### config.mk
export PLATFORM = asap7
export DESIGN_NAME = alu_exec_unit
export DESIGN_NICKNAME = d
export VERILOG_FILES = /design/src/rtl/alu_exec_unit_pkg.sv /design/src/rtl/alu_exec_unit_alu_core.sv /design/src/rtl/alu_exec_unit.sv
export SDC_FILE = /design/constraint.sdc
export NUM_CORES = 1
export LEC_CHECK = 0
export ABC_AREA = 1
export BUFFER_PORTS_ARGS = -buffer_cell BUFx2_ASAP7_75t_R
export CORE_UTILIZATION = 29
export CORNER = TC
export DETAILED_ROUTE_END_ITERATION = 6
export PLACE_DENSITY = 0.5
export SETUP_SLACK_MARGIN = 30.0
export SYNTH_ARGS = -nofsm -noshare
export SYNTH_HDL_FRONTEND = slang
export SYNTH_HIERARCHICAL = 1
export SYNTH_MINIMUM_KEEP_SIZE = 0
export SYNTH_SLANG_ARGS = --single-unit
### constraint.sdc
# times in ps, capacitances in fF
create_clock -name clk -period 1385 [get_ports clk]
set_input_delay 69.25 -clock clk [delete_from_list [all_inputs] [get_ports clk]]
set_output_delay 69.25 -clock clk [all_outputs]
set_load 2 [all_outputs]
### src/rtl/alu_exec_unit_pkg.sv
// Shared types for the integer ALU functional unit: opcode enum, FU type codes,
// datapath widths and the issue packet handed over by the reservation station.
package alu_exec_unit_pkg;

    localparam int XLEN      = 32;
    localparam int PREG_W    = 6;
    localparam int ROB_TAG_W = 5;

    localparam logic [1:0] FU_ALU = 2'd0;
    localparam logic [1:0] FU_LSU = 2'd1;
    localparam logic [1:0] FU_BRU = 2'd2;

    typedef enum logic [3:0] {
        ALU_ADD   = 4'd0,
        ALU_SUB   = 4'd1,
        ALU_AND   = 4'd2,
        ALU_OR    = 4'd3,
        ALU_XOR   = 4'd4,
        ALU_SLL   = 4'd5,
        ALU_SRL   = 4'd6,
        ALU_SRA   = 4'd7,
        ALU_SLT   = 4'd8,
        ALU_SLTU  = 4'd9,
        ALU_LUI   = 4'd10,
        ALU_AUIPC = 4'd11
    } alu_op_e;

    typedef struct packed {
        logic [XLEN-1:0]      pc;
        logic [XLEN-1:0]      imm;
        logic                 imm_used;
        alu_op_e              alu_op;
        logic [PREG_W-1:0]    rs1_tag;
        logic [PREG_W-1:0]    rs2_tag;
        logic [PREG_W-1:0]    rd_tag;
        logic                 rd_used;
        logic [ROB_TAG_W-1:0] rob_tag;
    } issue_pkt_t;

endpackage

### src/rtl/alu_exec_unit_alu_core.sv
// Purely combinational integer ALU; shared with the branch unit, so it carries
// no pipeline state of its own.
module alu_core
    import alu_exec_unit_pkg::*;
(
    input  alu_op_e         alu_op,
    input  logic [XLEN-1:0] op_a,
    input  logic [XLEN-1:0] op_b,
    input  logic [XLEN-1:0] pc,
    input  logic [XLEN-1:0] imm,
    output logic [XLEN-1:0] result
);

    logic [4:0] shamt;

    assign shamt = op_b[4:0];

    always_comb begin
        result = '0;
        case (alu_op)
            ALU_ADD:   result = op_a + op_b;
            ALU_SUB:   result = op_a - op_b;
            ALU_AND:   result = op_a & op_b;
            ALU_OR:    result = op_a | op_b;
            ALU_XOR:   result = op_a ^ op_b;
            ALU_SLL:   result = op_a << shamt;
            ALU_SRL:   result = op_a >> shamt;
            ALU_SRA:   result = $unsigned($signed(op_a) >>> shamt);
            ALU_SLT:   result = {{(XLEN-1){1'b0}}, ($signed(op_a) < $signed(op_b))};
            ALU_SLTU:  result = {{(XLEN-1){1'b0}}, (op_a < op_b)};
            ALU_LUI:   result = op_b;
            ALU_AUIPC: result = pc + imm;
            default:   result = '0;
        endcase
    end

endmodule

### src/rtl/alu_exec_unit.sv
// Two-stage ALU unit (RR, EX): reads the PRF with same-cycle CDB bypass, executes,
// and holds the result on the CDB until the arbiter grants it.
module alu_exec_unit
    import alu_exec_unit_pkg::*;
(
    input  logic                 clk,
    input  logic                 rst_n,
    input  logic                 flush_i,
    input  logic                 issue_valid_i,
    output logic                 exec_ready_o,
    input  issue_pkt_t           issue_pkt_i,
    output logic [PREG_W-1:0]    prf_rs1_tag_o,
    input  logic [XLEN-1:0]      prf_rs1_data_i,
    output logic [PREG_W-1:0]    prf_rs2_tag_o,
    input  logic [XLEN-1:0]      prf_rs2_data_i,
    output logic                 cdb_valid_o,
    input  logic                 cdb_ready_i,
    output logic [PREG_W-1:0]    cdb_tag_o,
    output logic [ROB_TAG_W-1:0] cdb_rob_tag_o,
    output logic                 cdb_rd_used_o,
    output logic [XLEN-1:0]      cdb_data_o,
    input  logic                 byp_valid_i,
    input  logic [PREG_W-1:0]    byp_tag_i,
    input  logic [XLEN-1:0]      byp_data_i
);

    // Handshake: an op moves into RR when issue_valid_i && exec_ready_o at a
    // rising edge; the result leaves EX when cdb_valid_o && cdb_ready_i.
    logic                 rr_valid;
    issue_pkt_t           rr_pkt;
    logic                 ex_valid;
    logic [XLEN-1:0]      ex_data;
    logic [PREG_W-1:0]    ex_tag;
    logic [ROB_TAG_W-1:0] ex_rob_tag;
    logic                 ex_rd_used;

    logic            ex_free;
    logic            rr_adv;
    logic            issue_fire;
    logic [XLEN-1:0] rs1_val;
    logic [XLEN-1:0] rs2_val;
    logic [XLEN-1:0] op_b;
    logic [XLEN-1:0] alu_result;

    assign ex_free      = !ex_valid || cdb_ready_i;
    assign rr_adv       = rr_valid && ex_free;
    assign exec_ready_o = !rr_valid || rr_adv;
    assign issue_fire   = issue_valid_i && exec_ready_o;

    assign prf_rs1_tag_o = rr_pkt.rs1_tag;
    assign prf_rs2_tag_o = rr_pkt.rs2_tag;

    // Tag 0 is the zero register and must never pick up a bypass.
    function automatic logic [XLEN-1:0] pick_operand(
        input logic [PREG_W-1:0] tag,
        input logic [XLEN-1:0]   prf_data,
        input logic              byp_valid,
        input logic [PREG_W-1:0] byp_tag,
        input logic [XLEN-1:0]   byp_data
    );
        if (tag == '0)
            return '0;
        else if (byp_valid && byp_tag == tag)
            return byp_data;
        else
            return prf_data;
    endfunction

    assign rs1_val = pick_operand(rr_pkt.rs1_tag, prf_rs1_data_i, byp_valid_i, byp_tag_i, byp_data_i);
    assign rs2_val = pick_operand(rr_pkt.rs2_tag, prf_rs2_data_i, byp_valid_i, byp_tag_i, byp_data_i);
    assign op_b    = rr_pkt.imm_used ? rr_pkt.imm : rs2_val;

    alu_core u_alu_core (
        .alu_op (rr_pkt.alu_op),
        .op_a   (rs1_val),
        .op_b   (op_b),
        .pc     (rr_pkt.pc),
        .imm    (rr_pkt.imm),
        .result (alu_result)
    );

    always_ff @(posedge clk or negedge rst_n) begin
        if (!rst_n) begin
            rr_valid <= 1'b0;
            rr_pkt   <= '0;
        end else if (flush_i) begin
            rr_valid <= 1'b0;
        end else if (issue_fire) begin
            rr_valid <= 1'b1;
            rr_pkt   <= issue_pkt_i;
        end else if (rr_adv) begin
            rr_valid <= 1'b0;
        end
    end

    // EX registers only load on rr_adv, which cannot happen while a stalled
    // result is waiting, so the CDB payload stays stable under back-pressure.
    always_ff @(posedge clk or negedge rst_n) begin
        if (!rst_n) begin
            ex_valid   <= 1'b0;
            ex_data    <= '0;
            ex_tag     <= '0;
            ex_rob_tag <= '0;
            ex_rd_used <= 1'b0;
        end else if (flush_i) begin
            ex_valid <= 1'b0;
        end else if (rr_adv) begin
            ex_valid   <= 1'b1;
            ex_data    <= alu_result;
            ex_tag     <= rr_pkt.rd_tag;
            ex_rob_tag <= rr_pkt.rob_tag;
            ex_rd_used <= rr_pkt.rd_used;
        end else if (cdb_ready_i) begin
            ex_valid <= 1'b0;
        end
    end

    assign cdb_valid_o   = ex_valid;
    assign cdb_data_o    = ex_data;
    assign cdb_tag_o     = ex_tag;
    assign cdb_rob_tag_o = ex_rob_tag;
    assign cdb_rd_used_o = ex_rd_used;

endmodule

==> results of run 1 <==
==> flip-flops by register name, indices dropped and copies added (netlist names) <==
signal,count
rr_pkt,81
cdb_rd_used_o,1
cdb_rob_tag_o,5
prf_rs2_tag_o,6
prf_rs1_tag_o,6
cdb_data_o,32
cdb_valid_o,1
rr_valid,1
cdb_tag_o,6
==> Yosys cell counts, drive strengths merged, types with 8 or more instances <==
cell       count
NAND2        493
AOI21        406
INV          400
OAI21        333
NOR2         318
AO21         289
BUF          190
AND3         149
DFFASRHQN    139
AND2         113
XOR2          76
NAND3         71
OA21          56
XNOR2         52
OR3           29
AOI22         25
OR2           17
NOR3          14
AOI211         9
AND4           8
OAI22          8
OR4            8
==> kinds of logic (layout without fill, tap and decap cells) <==
logic type	after synthesis	in the layout
adder cells (fa/ha/maj)	8	8
flip-flops	139	139
XOR/XNOR	128	128
AND/OR/NAND/NOR	1221	1221
buffers and inverters	590	762
other	1	139
AO/OA/AOI/OAI	1146	1146
==> path summary, 6_finish.rpt <==
path	from	end	slack, ps	depth (start not counted)
min	issue_pkt_i[51]	rr_pkt[51]$_DFFE_PN0P_	11	3
min in group asynchronous	rst_n	rr_pkt[64]$_DFFE_PN0P_	12	2
max in group asynchronous	rst_n	cdb_data_o[24]$_DFFE_PN0P_	1214	3
max	prf_rs2_tag_o[0]$_DFFE_PN0P_	cdb_data_o[31]$_DFFE_PN0P_	420	28
min reg2reg	rr_pkt[6]$_DFFE_PN0P_	cdb_tag_o[0]$_DFFE_PN0P_	68	2
max reg2reg	prf_rs2_tag_o[0]$_DFFE_PN0P_	cdb_data_o[31]$_DFFE_PN0P_	420	28
==> per-stage QoR <==
step           hold slack [ps]  instance area (um2)
6_report                  11.5                  384
5_1_grt                   6.20                  384
4_1_cts                  0.115                  384
3_5_place_dp              69.9                  373
3_3_place_gp              69.9                  373
2_1_floorplan             48.1                  359
==> worst max-delay path, delay by kind of cell, from the launching register on <==
kind / cells / cell delay [ps]
AND/OR/NAND/NOR: 14 / 325
adder cells (fa/ha/maj): 1 / 44
buffers and inverters: 5 / 239
AO/OA/AOI/OAI: 8 / 167
flip-flops: 1 / 76
==> metal layers <==
metal / vias to the layer above / wire, um / part of all wire [%] / GRT usage, %
M2: 16708 / 4580 / 36 / 23.4
M3: 1699 / 6450 / 51 / 23.5
M7: - / 15 / 0.12 / 0.114
M5: 2 / 408 / 3.2 / 2.48
M6: 2 / 0 / 0 / 0
M4: 253 / 1130 / 8.9 / 3.54
M1: 11081 / - / - / -
==> cell type report <==
| class | instances | area (um2) | area share (%) |
|---|---|---|---|
| Clock buffer | 20 | 5.63 | 1.47 |
| Clock inverter | 12 | 1.31 | 0.342 |
| Inverter | 400 | 18.0 | 4.68 |
| Multi-Input combinational cell | 2503 | 266 | 69.3 |
| Sequential cell | 139 | 52.7 | 13.7 |
| Tap cell | 321 | 9.36 | 2.44 |
| Tie cell | 139 | 6.08 | 1.58 |
| Timing Repair Buffer | 330 | 24.8 | 6.46 |
==> power by group through the flow <==
| stage | Combinational, W | Clock [W] | Sequential, W |
|---|---|---|---|
| after floorplan | 0.000582 | 0 | 0.000138 |
| after global placement | 0.000699 | 0 | 0.000139 |
| after detailed placement | 0.000699 | 0 | 0.000139 |
| after CTS | 0.000702 | 0.000155 | 0.000137 |
| after global routing | 0.000734 | 0.000159 | 0.000138 |
| final | 0.000708 | 0.000152 | 0.000137 |
==> timing repair <==
item,in CTS,in global routing
setup endpoints to repair,0,0
hold buffers,47,0
setup buffers,0,0
endpoints found under the hold margin,94,0
==> impl_metrics.py, run 1 <==
metrics = {
    "power_and_ir_drop": {
        "power.internal_w": 0.000461,
        "clkPwrFrac_pct": 15.2,
        "p_sw_w": 0.000536,
        "pwr-share-seq_pct": 13.7,
        "max-vdd-ir-drop_uv": 928,
        "power_density_nw_per_um2": 2600,
        "leakage_nw": 281,
        "p_comb_share_pct": 71.1,
        "total_power_w": 0.000997,
        "switching_share_pct": 53.8,
    },
    "die": {
        "die_h_um": 36.9,
        "initial_core_util_pct": 29.3,
        "core_area_um2": 1200,
        "die_w_um": 36.9,
        "std_cell_rows": 128,
        "die_area_um2": 1360,
        "io_pins": 259,
    },
    "routing": {
        "viasPerCell": 7.70,
        "drtPass1Iterations": 5,
        "wl_per_cell_um": 3.25,
        "antenna_left": 0,
        "drt_iter0_drc": 548,
        "drt-total-wl_um": 12600,
        "num_vias": 29745,
        "drc": 0,
    },
    "sta": {
        "clock_skew_ps": 18.5,
        "final_max_slew_viol_count": 0,
        "setup_slack_ps": 420,
        "finalSetupTns_ps": 0,
        "finalHoldViolCount": 0,
        "slew-limit-headroom_pct": 13.1,
        "fmax_mhz": 1040,
        "worstMarginPinSlew_ps": 278,
        "finalCritPeriodShare_pct": 69.7,
        "grt_setup_unrepaired": "false",
        "finalCriticalPeriod_ps": 965,
        "setup_viol": 0,
    },
    "layout": {
        "fillCellCount": 6184,
        "layout.nets": 3735,
        "areaGrowthSynthToFinish_pct": 8.68,
        "final_common_cell": "NAND2x1",
        "n_antenna_cell": 0,
        "final_cell_mix": "NAND2x1 (440), AOI21x1 (406), INVx1 (375)",
        "final_core_util_pct": 31.9,
        "fin_cells": 3864,
        "drive_gt1_share_pct": 22.0,
    },
    "clock_tree": {
        "clock_latency_ps": 95,
        "cts_tree": "built",
        "cts.sinks": 139,
        "cts_root_buf": "BUFx8",
        "cts_max_level": 4,
        "cts-resized-gates": 0,
        "clockBufferDepth": 2,
        "cts_buffers": 17,
        "clk_pin_slew_ps": 14,
    },
    "synthesis": {
        "synth_compound_area_share_pct": 35.8,
        "synth_top_area_cell": "DFFASRHQNx1",
        "synth.avg_cell_area_um2": 0.109,
        "synth_cell_type_count": 46,
        "synthArstFlopShare_pct": 100,
        "synthFlopType": "DFFASRHQNx1",
        "synth-simple-area-share_pct": 33.3,
        "syn-cell-area_um2": 353,
        "synth_top_area_share_pct": 14.9,
        "synth_comb_area_leader": "compound AO/OA/AOI/OAI gates",
        "yosys.area_share.xor_xnor_pct": 5.82,
        "synth-adder-area-share_pct": 0.380,
        "synth_seq_area_share_pct": 14.9,
        "synth_area_leaders": "DFFASRHQNx1 (15%), AOI21x1 (13%), OAI21x1 (11%), NAND2x1 (11%), NOR2x1 (7.5%)",
        "syn_inst": 3233,
        "yosys_warnings": 33,
        "ys_seq_elements": 139,
    },
    "job": {
        "drv_cap": 0,
    },
    "critical_path": {
        "slowest_delay_ps": 76,
        "worstPathArrival_ps": 1033,
        "critPathCaptureType": "flip-flop",
        "crit_slowest_cell": "DFFASRHQNx1",
        "required_ps": 1453,
        "critical_path_class": "flip-flop to flip-flop",
        "cp_max_fo": 39,
        "critPathLaunchType": "flip-flop",
    },
    "global_route": {
        "grt_max_degree": 77,
        "grt_pass1_vias": 26182,
        "grt_usage_pct": 11.0,
        "gr-total-overflow": 0,
        "grt_pass1_wl_um": 17500,
    },
    "hold_path": {
        "hp-class": "input port to flip-flop",
    },
    "run_status": {
        "outcome": "completed",
    },
    "placed_design": {
        "place_ws_ps": 447,
        "dp_hpwl_um": 10600,
        "gp_congestion": 0.659,
        "io_buffer_count": 258,
        "dp.cells": 3785,
    },
}
Power figures use the tool's default switching activity.
==> inputs of run 2 (changes only) <==
==> constraint.sdc (replaced) <==
# times in ps, capacitances in fF
create_clock -name clk -period 995 [get_ports clk]
set_input_delay 49.75 -clock clk [delete_from_list [all_inputs] [get_ports clk]]
set_output_delay 49.75 -clock clk [all_outputs]
set_load 2 [all_outputs]
==> run 2 against run 1 <==
Non-clock buffer count increased by 152. Critical endpoint is now cdb_data_o[0]$_DFFE_PN0P_. Worst hold slack got worse by 6.0 ps. Count of clock-buffer cells in the layout increased by 2. Flip-flop and latch count unchanged. Clock skew decreased by 0.77 ps. Register-to-register slack got worse by 270 ps.
==> impl_metrics.py, run 2 (synthesis gave the netlist of run 1 again) <==
metrics = {
    "layout": {
        "n_antenna_cell": 0,
        "largest_register_ffs": 81,
        "top_register": "rr_pkt",
        "fin_area_um2": 396,
        "areaGrowthSynthToFinish_pct": 12.0,
        "final_cell_mix": "BUFx2 (454), NAND2x1 (440), AOI21x1 (406)",
        "final_common_cell": "BUFx2",
        "multi_input_area_um2": 266,
        "seqCellArea_um2": 52.7,
        "layout.nets": 3887,
        "fillCellCount": 6261,
        "drive_gt1_share_pct": 25.2,
        "final_core_util_pct": 32.9,
    },
    "clock_tree": {
        "cts_root_buf": "BUFx8",
        "cts_buffers": 17,
        "clk_pin_slew_ps": 15,
        "cts_tree": "built",
        "clockBufferDepth": 2,
        "cts_max_level": 4,
        "clock_latency_ps": 95,
        "cts.sinks": 139,
        "postCtsHoldBufs": 195,
        "cts_setup_buffers": 0,
    },
    "power_and_ir_drop": {
        "power_density_nw_per_um2": 3550,
        "max-vdd-ir-drop_uv": 1360,
        "total_power_w": 0.00140,
        "leakage_nw": 293,
    },
    "die": {
        "die_area_um2": 1360,
        "die_w_um": 36.9,
        "core_area_um2": 1200,
        "die_h_um": 36.9,
        "initial_core_util_pct": 29.3,
        "io_pins": 259,
        "std_cell_rows": 128,
    },
    "critical_path": {
        "cp_max_fo": 32,
        "crit_slowest_cell": "NAND2x2",
        "cp_top_family": "simple AND/OR/NAND/NOR gates",
        "worstPathArrival_ps": 914,
        "worst_path_most_repeated_cell": "OAI21x1",
        "slowest_delay_ps": 110,
        "critical_path_class": "flip-flop to flip-flop",
        "required_ps": 1069,
        "critPathLaunchType": "flip-flop",
        "critPathCaptureType": "flip-flop",
        "timing.critical_path.buf_inv": 3,
    },
    "routing": {
        "num_vias": 30747,
        "drc": 0,
        "drt-total-wl_um": 12500,
        "drtPass1Iterations": 6,
        "wl_m2_um": 4570,
        "antenna_left": 0,
        "drt_iter0_drc": 510,
        "wl_m4_um": 1010,
        "wl_m3_um": 6590,
        "wl_per_cell_um": 3.11,
        "viasPerCell": 7.66,
    },
    "placed_design": {
        "io_buffer_count": 258,
        "gp_congestion": 0.637,
        "placed_cell_area_um2": 374,
        "dp_hpwl_um": 10400,
    },
    "sta": {
        "finalSetupTns_ps": 0,
        "setup_viol": 0,
        "finalCriticalPeriod_ps": 840,
        "worstMarginPinSlew_ps": 270,
        "final_max_slew_viol_count": 0,
        "slew-limit-headroom_pct": 15.5,
        "clock_skew_ps": 17.8,
        "finalCritPeriodShare_pct": 84.5,
        "finalHoldViolCount": 0,
        "grt_setup_unrepaired": "false",
        "whs_ps": 5.49,
        "fmax_mhz": 1190,
    },
    "global_route": {
        "gr-total-overflow": 0,
        "grt_pass1_vias": 27059,
        "grt_usage_pct": 10.9,
        "grt_max_degree": 76,
        "grt_pass1_wl_um": 17600,
    },
    "hold_path": {
        "hp-class": "input port to async pin",
    },
    "run_status": {
        "outcome": "completed",
    },
    "job": {
        "drv_cap": 0,
    },
}
run 2: changes by cell type in the layout (fill, tap and decap cells not counted):
cell,previous run,this run
BUFx6f,6,8
INVx5,2,3
INVx4,4,2
INVx6,2,3
BUFx3,19,18
INVx3,9,7
BUFx10,0,3
BUFx8,2,4
BUFx2,306,454
run 2: report_power, final:
part           internal, W  switching (W)  total (W)
Clock             0.000133      0.0000848   0.000218
Sequential        0.000178      0.0000122   0.000190
Combinational     0.000346       0.000649   0.000996
Total             0.000658       0.000746    0.00140
run 2: cell type report:
| cell class | count | share of cell area, % |
|---|---|---|
| tap | 321 | 2.37 |
| tie | 139 | 1.54 |
| clock buffer | 22 | 1.52 |
| multi-input combinational | 2503 | 67.2 |
| timing repair buffer | 482 | 9.20 |
| sequential | 139 | 13.3 |
| inverter | 400 | 4.54 |
| clock inverter | 10 | 0.306 |
run 2: through the flow:
stage | cells | setup slack (ps)
floorplan | 3371 | 338
global placement | 3788 | 153
detailed placement | 3788 | 155
CTS | 4015 | 133
global route | 4016 | 117
finish | 4016 | 155
run 2: worst paths after layout:
path,slack (ps),start,cells after the start,endpoint
worst min-delay path,5,rst_n,4,cdb_data_o[31]$_DFFE_PN0P_
worst max register to register,155,prf_rs2_tag_o[5]$_DFFE_PN0P_,25,cdb_data_o[0]$_DFFE_PN0P_
min in group clk,13,issue_pkt_i[20],4,prf_rs1_tag_o[2]$_DFFE_PN0P_
worst min register to register,68,rr_pkt[11]$_DFFE_PN0P_,2,cdb_tag_o[5]$_DFFE_PN0P_
worst max-delay path,155,prf_rs2_tag_o[5]$_DFFE_PN0P_,25,cdb_data_o[0]$_DFFE_PN0P_
max in group asynchronous,857,rst_n,5,cdb_data_o[28]$_DFFE_PN0P_
run 2: metal layers:
layer	vias up	share of wire (%)	GRT usage [%]
M1	11384	-	-
M5	3	2.5	1.89
M7	-	0.056	0.0530
M3	1714	53	24.2
M4	251	8.1	2.95
M6	2	0	0
M2	17393	37	23.5
run 2: tightest hold or removal path, delay by kind of cell:
kind,cells,cell delay [ps]
buf+inv,4,73
